`src/rtl/segment_value_sampler.sv`:
```
// Draws a uniform random value inside a chosen segment using LFSR rejection sampling.
// Optional saturating reject/fallback counters: define SEGMENT_VALUE_SAMPLER_STATS_EN.
module segment_value_sampler #(
  parameter int W         = 8,
  parameter int N         = 4,
  parameter int IDX_W     = 2,
  parameter int MAX_TRIES = 16
) (
  input  logic             in_clock,
  input  logic             in_reset,
  input  logic             in_enable,
  input  logic             in_seed_load,
  input  logic [7:0]       in_seed,
  input  logic             in_segment_valid,
  output logic             out_segment_ready,
  input  logic [1:0]       in_segment_type,
  input  logic [W-1:0]     in_segment_from,
  input  logic [W-1:0]     in_segment_to,
  input  logic [IDX_W-1:0] in_variable_index,
  input  logic [N*W-1:0]   in_current_assignment,
  output logic [N*W-1:0]   out_proposed_assignment,
  output logic [W-1:0]     out_proposed_value,
  output logic             out_fallback,
  output logic             out_valid,
`ifdef SEGMENT_VALUE_SAMPLER_STATS_EN
  output logic [15:0]      out_reject_count,
  output logic [15:0]      out_fallback_count,
`endif
  input  logic             in_ready
);

  typedef enum logic [1:0] {IDLE = 2'd0, SAMPLE = 2'd1, DONE = 2'd2} state_t;

  localparam logic [15:0]  LFSR_RESET = 16'hACE1;
  localparam logic [15:0]  LFSR_TAPS  = 16'hB400;
  localparam logic [W-1:0] MIN_VAL    = {1'b1, {(W-1){1'b0}}};
  localparam logic [W-1:0] MAX_VAL    = {1'b0, {(W-1){1'b1}}};
  localparam logic [7:0]   LAST_TRY   = 8'(MAX_TRIES - 1);

  state_t           state_r, stateNext_s;
  logic [15:0]      lfsr_r, lfsrNext_s, seedWord_s;
  logic [7:0]       tryCnt_r;
  logic [W-1:0]     from_r, to_r;
  logic [IDX_W-1:0] idx_r;
  logic [N*W-1:0]   curAssign_r, newAssign_s;
  logic [W:0]       span_s, mask_s, rVal_s;
  logic [W-1:0]     slotVal_s, resultVal_s;
  logic             empty_s, accept_s, lastTry_s, attempt_s, capture_s;
  logic             finish_s, reject_s, resultFb_s;

  // Smallest all-ones mask covering v: OR every right shift of v into itself.
  function automatic logic [W:0] smearMask(input logic [W:0] v);
    logic [W:0] m;
    m = v;
    for (int k = 1; k <= W; k++) begin
      m = m | (v >> k);
    end
    return m;
  endfunction

  // Segment arithmetic and the per-attempt accept/fallback decision.
  always_comb begin
    span_s      = {to_r[W-1], to_r} - {from_r[W-1], from_r};
    mask_s      = smearMask(span_s);
    rVal_s      = lfsr_r[W:0] & mask_s;
    empty_s     = ($signed(from_r) > $signed(to_r));
    accept_s    = (rVal_s <= span_s);
    lastTry_s   = (tryCnt_r == LAST_TRY);
    attempt_s   = in_enable && (state_r == SAMPLE);
    capture_s   = in_enable && (state_r == IDLE) && in_segment_valid;
    finish_s    = attempt_s && (empty_s || accept_s || lastTry_s);
    reject_s    = attempt_s && !empty_s && !accept_s;
    slotVal_s   = curAssign_r[int'(idx_r)*W +: W];
    if (empty_s) begin
      resultVal_s = slotVal_s;
      resultFb_s  = 1'b1;
    end else if (accept_s) begin
      resultVal_s = from_r + rVal_s[W-1:0];
      resultFb_s  = 1'b0;
    end else begin
      resultVal_s = from_r + span_s[W:1];
      resultFb_s  = 1'b1;
    end
    newAssign_s = curAssign_r;
    newAssign_s[int'(idx_r)*W +: W] = resultVal_s;
  end

  // LFSR next value: a seed load wins over the Galois step; an all-zero seed would lock up.
  always_comb begin
    seedWord_s = {~in_seed, in_seed};
    if (in_seed_load) begin
      lfsrNext_s = (seedWord_s == 16'h0000) ? 16'h0001 : seedWord_s;
    end else if (attempt_s && !empty_s) begin
      lfsrNext_s = lfsr_r[0] ? ((lfsr_r >> 1) ^ LFSR_TAPS) : (lfsr_r >> 1);
    end else begin
      lfsrNext_s = lfsr_r;
    end
  end

  // Next-state logic.
  always_comb begin
    stateNext_s = state_r;
    case (state_r)
      IDLE:    if (capture_s) stateNext_s = SAMPLE; else stateNext_s = IDLE;
      SAMPLE:  if (finish_s) stateNext_s = DONE; else stateNext_s = SAMPLE;
      DONE:    if (in_enable && in_ready) stateNext_s = IDLE; else stateNext_s = DONE;
      default: stateNext_s = IDLE;
    endcase
  end

  // State register.
  always_ff @(posedge in_clock or negedge in_reset) begin
    if (!in_reset) state_r <= IDLE;
    else           state_r <= stateNext_s;
  end

  // LFSR and retry counter; both freeze while disabled.
  always_ff @(posedge in_clock or negedge in_reset) begin
    if (!in_reset) begin
      lfsr_r   <= LFSR_RESET;
      tryCnt_r <= 8'd0;
    end else if (in_enable) begin
      lfsr_r <= lfsrNext_s;
      if (capture_s)                 tryCnt_r <= 8'd0;
      else if (reject_s && !finish_s) tryCnt_r <= tryCnt_r + 8'd1;
      else                           tryCnt_r <= tryCnt_r;
    end else begin
      lfsr_r   <= lfsr_r;
      tryCnt_r <= tryCnt_r;
    end
  end

  // Segment capture with open bounds clamped to the representable range.
  always_ff @(posedge in_clock or negedge in_reset) begin
    if (!in_reset) begin
      from_r      <= {W{1'b0}};
      to_r        <= {W{1'b0}};
      idx_r       <= {IDX_W{1'b0}};
      curAssign_r <= {(N*W){1'b0}};
    end else if (capture_s) begin
      from_r      <= in_segment_type[0] ? MIN_VAL : in_segment_from;
      to_r        <= in_segment_type[1] ? MAX_VAL : in_segment_to;
      idx_r       <= in_variable_index;
      curAssign_r <= in_current_assignment;
    end
  end

  // Registered outputs; results load only on the cycle the attempt finishes.
  always_ff @(posedge in_clock or negedge in_reset) begin
    if (!in_reset) begin
      out_segment_ready       <= 1'b1;
      out_valid               <= 1'b0;
      out_fallback            <= 1'b0;
      out_proposed_value      <= {W{1'b0}};
      out_proposed_assignment <= {(N*W){1'b0}};
    end else if (in_enable) begin
      out_segment_ready <= (stateNext_s == IDLE);
      out_valid         <= (stateNext_s == DONE);
      if (finish_s) begin
        out_fallback            <= resultFb_s;
        out_proposed_value      <= resultVal_s;
        out_proposed_assignment <= newAssign_s;
      end
    end
  end

`ifdef SEGMENT_VALUE_SAMPLER_STATS_EN
  // Saturating statistics, cleared only by reset.
  always_ff @(posedge in_clock or negedge in_reset) begin
    if (!in_reset) begin
      out_reject_count   <= 16'd0;
      out_fallback_count <= 16'd0;
    end else begin
      if (reject_s && (out_reject_count != 16'hFFFF))
        out_reject_count <= out_reject_count + 16'd1;
      if (finish_s && resultFb_s && (out_fallback_count != 16'hFFFF))
        out_fallback_count <= out_fallback_count + 16'd1;
    end
  end
`endif

endmodule

```
`config.mk`:
```
export PLATFORM = ihp-sg13g2
export DESIGN_NAME = segment_value_sampler
export DESIGN_NICKNAME = d
export VERILOG_FILES = /design/src/rtl/segment_value_sampler.sv
export SDC_FILE = /design/constraint.sdc
export NUM_CORES = 1
export LEC_CHECK = 0
export BUFFER_PORTS_ARGS = -buffer_cell sg13g2_buf_2
export CAP_MARGIN = 20
export CORE_UTILIZATION = 30
export CTS_CLUSTER_DIAMETER = 40
export DETAILED_ROUTE_END_ITERATION = 10
export MAX_ROUTING_LAYER = Metal4
export PLACE_DENSITY_LB_ADDON = 0.05
export SLEW_MARGIN = 20
export SYNTH_ARGS = -nofsm -noshare
export SYNTH_HDL_FRONTEND = slang
export SYNTH_SLANG_ARGS = --single-unit
```
`constraint.sdc`:
```
create_clock -name in_clock -period 2.95 [get_ports in_clock]
set_clock_uncertainty 0.05 [all_clocks]
set_input_delay 0.295 -clock in_clock [delete_from_list [all_inputs] [get_ports in_clock]]
set_output_delay 0.295 -clock in_clock [all_outputs]
set_load 0.02 [all_outputs]
```
==> flow_summary_export.csv, run 1 <==
group,metric,value,unit
status,status,"finished, violations left",
status,violations,"fanout limit, setup timing",
synth,synthCells,874,
synth,synth_compound_area_share,17.08,%
synth,synth_ff_type,"dfrbpq_1",
synth,syn_nets,940,
synth,ys_seq_area_share,43.11,%
final_layout,fin_nets,1193,
floorplanning,die_h,247.3,um
placed_design,place_hpwl,29460,um
clocking,clock_latency,0.37,ns
worst_setup_path,cp.required,3.12,ns
floorplanning,chipWidth,247.3,um
synth,netlist_top_cells_area,"dfrbpq_1 (43%), o21ai_1 (7.9%), mux2_1 (5.6%)",
clocking,cts.path.max_buffers,3,
floorplanning,rows,55,
sta,maxSlewViolCount,0,
synth,synthMuxAreaShare,8.037,%
sta,period_needed,2.952,ns
detailed_routing,wl_per_cell,32.96,um
floorplanning,die_area,61170,sq um
sta,worst_pin_slew,0.5111,ns
detailed_routing,wl,37370,um
worst_setup_path,crit_fanout,5,
worst_setup_path,crit_type,"reg -> reg",
clocking,tritoncts,"done",
flow_run,drv_cap,0,
sta,hold_viol,0,
global_route,grt_antenna_before_repair,0,
final_layout,drive_above_1_share,19.93,%
sta,setup_tns,-0.002299,ns
sta,drv_fanout,1,
clocking,cts_made_buffers,49,
global_route,grt_pass1_wl,55920,um
sta,rsz0062_at_grt,"yes",
detailed_routing,vias,7284,
clocking,clkTransAtPathRegs,0.03,ns
sta,setup_ws,-0.002299,ns
detailed_routing,vias_per_cell,6.423,
floorplanning,nWellTaps,0,
detailed_routing,first_iter_violations,453,
clocking,cts_root_buffer,"buf_8",
floorplanning,ioPinCount,109,
synth,ys_warn_count,1,
worst_setup_path,worstPathArrival,3.12,ns
final_layout,syn_to_final_growth,24.95,%
placed_design,preCtsSetupSlack,-0.02143,ns
final_layout,diodes,0,
placed_design,place_congestion,0.6244,
synth,synth.avg_cell_area,15.47,sq um
detailed_routing,drc,0,
floorplanning,core,44010,sq um
floorplanning,start_util,30.73,%
clocking,cts.sinks,119,
placed_design,io_buffer_count,108,
worst_hold_path,hold_path.class,"in -> reg",
synth,yosysTopAreaCell,"dfrbpq_1",
detailed_routing,ant_nets,0,
global_route,grt_pass1_vias,7686,
clocking,cts_max_level,5,
sta,max_freq,338.7,MHz
synth,synth-seq-cells,119,
synth,synth_top_area_share,43.11,%
final_layout,nFillCells,2858,
sta,setup_viol_count_final,1,
worst_setup_path,critPathCaptureType,"register",
final_layout,final_cells,1134,
placed_design,dp.cells,1049,
synth,synth_simple_gate_area_share,21.51,%
synth,synth_comb_area_leader,"simple AND/OR/NAND/NOR gates",
sta,post-route-period-util,100.1,%
synth,netlist_area,13520,sq um
synth,synth-xor-area-share,3.113,%
global_route,grt_usage,11.17,%
detailed_routing,drt-pass1-iter-count,4,
sta,relSlewSlack,79.62,%
global_route,grt_max_degree,17,
global_route,gr-total-overflow,0,
worst_setup_path,start_kind,"register",
synth,ys_types,37,
==> path summary, 6_finish.rpt <==
path                                           start                           to  slack, ns  cells after the start
min in group asynchronous                   in_reset               curAssign_r[7]       0.11                      1
max reg2reg                                from_r[1]  out_proposed_assignment[30]     -0.002                     20
min reg2reg                                lfsr_r[9]                    lfsr_r[9]       0.23                      2
max in group asynchronous                   in_reset                      to_r[3]       1.92                      4
max                                        from_r[1]  out_proposed_assignment[30]     -0.002                     20
min                        in_current_assignment[22]              curAssign_r[22]       0.04                      3
==> repair_timing <==
item | 4_1_cts | 5_1_grt
pin swaps | 3 | 42
setup buffers | 4 | 23
resized for setup | 0 | 25
endpoints found under the setup margin | 5 | 36
hold buffers | 0 | 0
hold endpoints to repair | 0 | 0
==> Yosys cell counts, drive strengths merged (12+ instances only) <==
library cell	number
dfrbpq	119
o21ai	118
buf	81
nand2	76
a21oi	59
nor2	58
mux2	43
inv	42
a22oi	30
nand2b	24
nand3	24
nor4	20
nor2b	18
xnor2	18
and2	17
nor3	17
nand4	16
a221oi	14
a21o	13
and3	13
or2	12
==> area by class of cell <==
| class | count | area [sq um] | share of cell area, % |
|---|---|---|---|
| Sequential cell | 119 | 5830 | 34.50 |
| Timing Repair Buffer | 283 | 2508 | 14.84 |
| Clock inverter | 9 | 48.99 | 0.2899 |
| Clock buffer | 49 | 1504 | 8.901 |
| Multi-Input combinational cell | 632 | 6777 | 40.10 |
| Inverter | 42 | 232.2 | 1.374 |
==> registers in the layout (all words and copies together) (netlist names) <==
name,count
curAssign_r,32
out_proposed_assignment,32
lfsr_r,16
from_r,8
out_proposed_value,8
to_r,8
tryCnt_r,8
idx_r,2
state_r,2
out_fallback,1
out_segment_ready,1
out_valid,1
==> kinds of logic after synthesis <==
| family | Yosys count |
|---|---|
| multiplexers | 51 |
| AO/OA/AOI/OAI | 234 |
| XOR/XNOR | 29 |
| flip-flops | 119 |
| AND/OR/NAND/NOR | 318 |
| buffers and inverters | 123 |
==> critical path, stage by stage (launching register included) <==
cell and delay [ns]:
dfrbpq_1 0.18, nand2b_1 0.12, a221oi_1 0.13, buf_2 0.13, o21ai_1 0.18, buf_2 0.14, buf_1 0.10, nand3_1 0.05
a21oi_1 0.10, nor4_1 0.20, buf_2 0.14, nand2_1 0.08, a21o_2 0.18, buf_1 0.08, and3_1 0.07, a22oi_1 0.13
buf_2 0.13, nor3_2 0.04, nor4_2 0.17, mux2_2 0.25, a221oi_1 0.15
==> layout by cell type (no fill, tap or decap), drive strengths merged, types with 24 or more instances in the layout <==
cell type,synthesis,layout
dfrbpq,119,119
nand3,24,24
inv,42,51
mux2,43,43
nand2b,24,24
nor2,58,58
a21oi,59,59
o21ai,118,118
buf,81,332
a22oi,30,30
nand2,76,76
==> layer usage <==
metal / wire length, um / global-route usage (%)
Metal2: 18750 / 18.88
Metal3: 17800 / 13.85
Metal4: 824 / 0.04972
Metal5: 0 / -
==> stage by stage <==
step | hold slack (ns) | util (%) | area [sq um]
floorplan | 0.2105 | - | 13520
global placement | 0.2258 | 34.14 | 15030
detailed placement | 0.2291 | 34.14 | 15030
CTS | 0.01095 | 37.74 | 16610
global route | 0.005953 | 38.40 | 16900
finish | 0.04341 | 38.40 | 16900
Power of run 1 is left out: the tool's default activity adds up to more than one toggle a clock period on the data nets, which glitch-free logic cannot reach.
==> inputs of run 2 (changes only) <==
--- a/config.mk
+++ b/config.mk
@@ -5,8 +5,10 @@
 export SDC_FILE = /design/constraint.sdc
 export NUM_CORES = 1
 export LEC_CHECK = 0
+export ABC_AREA = 1
 export BUFFER_PORTS_ARGS = -buffer_cell sg13g2_buf_2
 export CAP_MARGIN = 20
+export CORE_MARGIN = 25
 export CORE_UTILIZATION = 30
 export CTS_CLUSTER_DIAMETER = 40
 export DETAILED_ROUTE_END_ITERATION = 10
==> run 2 against run 1 <==
  * The flow still finishes with violations (fanout limit, setup timing)
  * Utilization up 3.1 points
  * Synthesized area down 16%
  * Sequential share of layout area up 4.0 points
  * Clock-buffer cell count unchanged
  * Via count down 20%
  * Die area down 2.5%
  * Design area down 10%
  * Routed wire length down 23%
  * Maximum frequency down 3.5%
  * Synthesized cell count down 15%
==> flow_summary_export.csv, run 2 <==
group,metric,value,unit
status,status,"finished, violations left",
status,violations,"fanout limit, setup timing",
detailed_routing,ant_nets,0,
final_layout,syn_to_final_growth,33.99,%
placed_design,place_congestion,0.6173,
floorplanning,nWellTaps,0,
clocking,cts_root_buffer,"buf_8",
synth,synth-xor-area-share,2.950,%
worst_setup_path,critPathCaptureType,"register",
floorplanning,die_h,244.2,um
placed_design,postPlaceCellArea,13100,sq um
synth,ys_types,29,
detailed_routing,drt-pass1-iter-count,5,
synth,synthTopCellsByCount,"dfrbpq_1 (119), inv_1 (108), o21ai_1 (92)",
floorplanning,core,36560,sq um
sta,worst_pin_slew,0.3989,ns
clocking,holdBufCountCts,0,
synth,netlist_area,11320,sq um
worst_setup_path,reg2reg_depth,42,
sta,rsz0062_at_grt,"yes",
clocking,tritoncts,"done",
flow_run,drv_cap,0,
detailed_routing,wl,28730,um
sta,relSlewSlack,84.09,%
worst_setup_path,r2r_slack,-0.11,ns
floorplanning,rows,50,
worst_setup_path,crit_fanout,6,
synth,yosysMostFrequentCell,"dfrbpq_1",
synth,netlist_top_cells_area,"dfrbpq_1 (52%), o21ai_1 (7.4%), a21oi_1 (6.3%)",
worst_setup_path,crit_type,"reg -> reg",
sta,period_needed,3.060,ns
sta,setup_ws,-0.1097,ns
clocking,cts_max_level,5,
final_layout,nFillCells,2364,
synth,synthCells,747,
global_route,grt_usage,8.857,%
final_layout,drive_above_1_share,24.76,%
synth,ys_seq_area_share,51.51,%
floorplanning,start_util,30.96,%
sta,post-route-period-util,103.7,%
global_route,gr-total-overflow,0,
synth,synth_simple_gate_area_share,17.20,%
floorplanning,die_area,59650,sq um
clocking,cts_made_buffers,49,
worst_setup_path,reg2reg_from,"from_r[1]",
worst_hold_path,hold_path.class,"in -> reg",
sta,maxSlewViolCount,0,
worst_setup_path,crit_end,"out_proposed_assignment[15]",
synth,yosysTopAreaCell,"dfrbpq_1",
synth,synth_ff_type,"dfrbpq_1",
placed_design,io_buffer_count,108,
final_layout,diodes,0,
final_layout,layout_commonest_cell,"buf_1",
worst_setup_path,crit_start,"from_r[1]",
final_layout,fin_nets,1105,
synth,synth_comb_area_leader,"simple AND/OR/NAND/NOR gates",
synth,synth.avg_cell_area,15.15,sq um
detailed_routing,wl_per_cell,27.46,um
worst_setup_path,start_kind,"register",
sta,hold_viol,0,
synth,synth-seq-cells,119,
final_layout,final_util,41.48,%
final_layout,reg_top3,"curAssign_r x32, out_proposed_assignment x32, lfsr_r x16",
synth,ys_warn_count,1,
worst_setup_path,cp.required,3.14,ns
clocking,clock_latency,0.38,ns
placed_design,preCtsSetupSlack,-0.1721,ns
synth,synth_top_area_share,51.51,%
clocking,cts.path.max_buffers,3,
placed_design,place_hpwl,22610,um
synth,synthMuxAreaShare,3.687,%
worst_setup_path,r2r-end,"out_proposed_assignment[15]",
final_layout,multiInputGateArea,4779,sq um
worst_setup_path,crit_path_frequent_cell,"nand2_2",
global_route,grt_pass1_vias,6287,
worst_setup_path,critical-path-slowest-cell,"dfrbpq_2",
clocking,clkTransAtPathRegs,0.03,ns
detailed_routing,drc,0,
final_layout,design_area,15160,sq um
detailed_routing,first_iter_violations,257,
synth,synth_compound_area_share,16.90,%
sta,max_freq,326.8,MHz
sta,drv_fanout,1,
final_layout,final_cell_mix,"buf_1 (148), buf_2 (118), dfrbpq_1 (117), inv_1 (111), o21ai_1 (92)",
sta,setup_viol_count_final,18,
global_route,grt_max_degree,17,
synth,syn_nets,813,
global_route,grt_pass1_wl,43200,um
worst_setup_path,max_stage_delay,0.19,ns
worst_setup_path,worstPathArrival,3.25,ns
clocking,cts.sinks,119,
final_layout,regArea,5833,sq um
floorplanning,chipWidth,244.2,um
floorplanning,ioPinCount,109,
detailed_routing,vias,5861,
global_route,grt_antenna_before_repair,0,
detailed_routing,vias_per_cell,5.603,
## run 2: changes by cell type after synthesis, moves of 19 or more
| cell | delta |
|---|---|
| buf_2 | -21 |
| o21ai_1 | -26 |
| nand2_2 | +23 |
| mux2_1 | -19 |
| a21oi_1 | +21 |
| inv_1 | +66 |
## run 2: what timing repair did
action                                  in CTS  in global routing
pin swaps                                    9                 15
setup buffers                               25                 26
gates resized for setup                     18                 41
gates cloned                                 0                  0
endpoints found under the setup margin      19                 40
## run 2: critical path: cells and delay by family (launching register included)
kind | cells | cell delay [ns]
flops | 1 | 0.19
simple gates | 37 | 2.19
compound gates | 2 | 0.27
buf+inv | 3 | 0.24
## run 2: logic make-up after synthesis
family                    Yosys count
and+or+nand+nor                   232
muxes                              23
xor gates and xnor gates           23
AOI/OAI and AO/OA                 203
buffers and inverters             147
DFF                               119
## run 2: how the worst min path moves through the flow
stage / startpoint / to / slack (ns) / cells past startpoint
finish: in_segment_from[1] / from_r[1] / 0.05 / 3
global placement: tryCnt_r[7] / tryCnt_r[7] / 0.22 / 1
global route: in_current_assignment[16] / curAssign_r[16] / 0.005 / 2
detailed placement: tryCnt_r[7] / tryCnt_r[7] / 0.23 / 1
floorplan: tryCnt_r[7] / tryCnt_r[7] / 0.21 / 1
CTS: in_segment_from[1] / from_r[1] / 0.03 / 3
## run 2: area by class of cell
| class | count | share of cell area [%] |
|---|---|---|
| Clock buffer | 49 | 9.919 |
| Clock inverter | 9 | 0.3230 |
| Inverter | 112 | 4.259 |
| Sequential cell | 119 | 38.47 |
| Multi-Input combinational cell | 481 | 31.51 |
| Timing Repair Buffer | 276 | 15.52 |
## run 2: per-stage QoR
stage               instances  hold WS (ns)  setup TNS [ns]
floorplan                 747        0.2095               0
global placement          954        0.2199         -0.5359
detailed placement        954        0.2271          -1.844
CTS                      1036       0.03025         -0.9515
global route             1046      0.005445          -8.695
finish                   1046       0.05326         -0.9725
## run 2: routing by layer
layer	wire length, um	track usage (%)	vias up	share of wire (%)
Metal1	-	-	3148	-
Metal5	0	-	-	0
Metal4	431	0	0	1.5
Metal2	15290	15.67	2631	53
Metal3	13000	10.47	82	45
Power of run 2 is left out for the same reason.
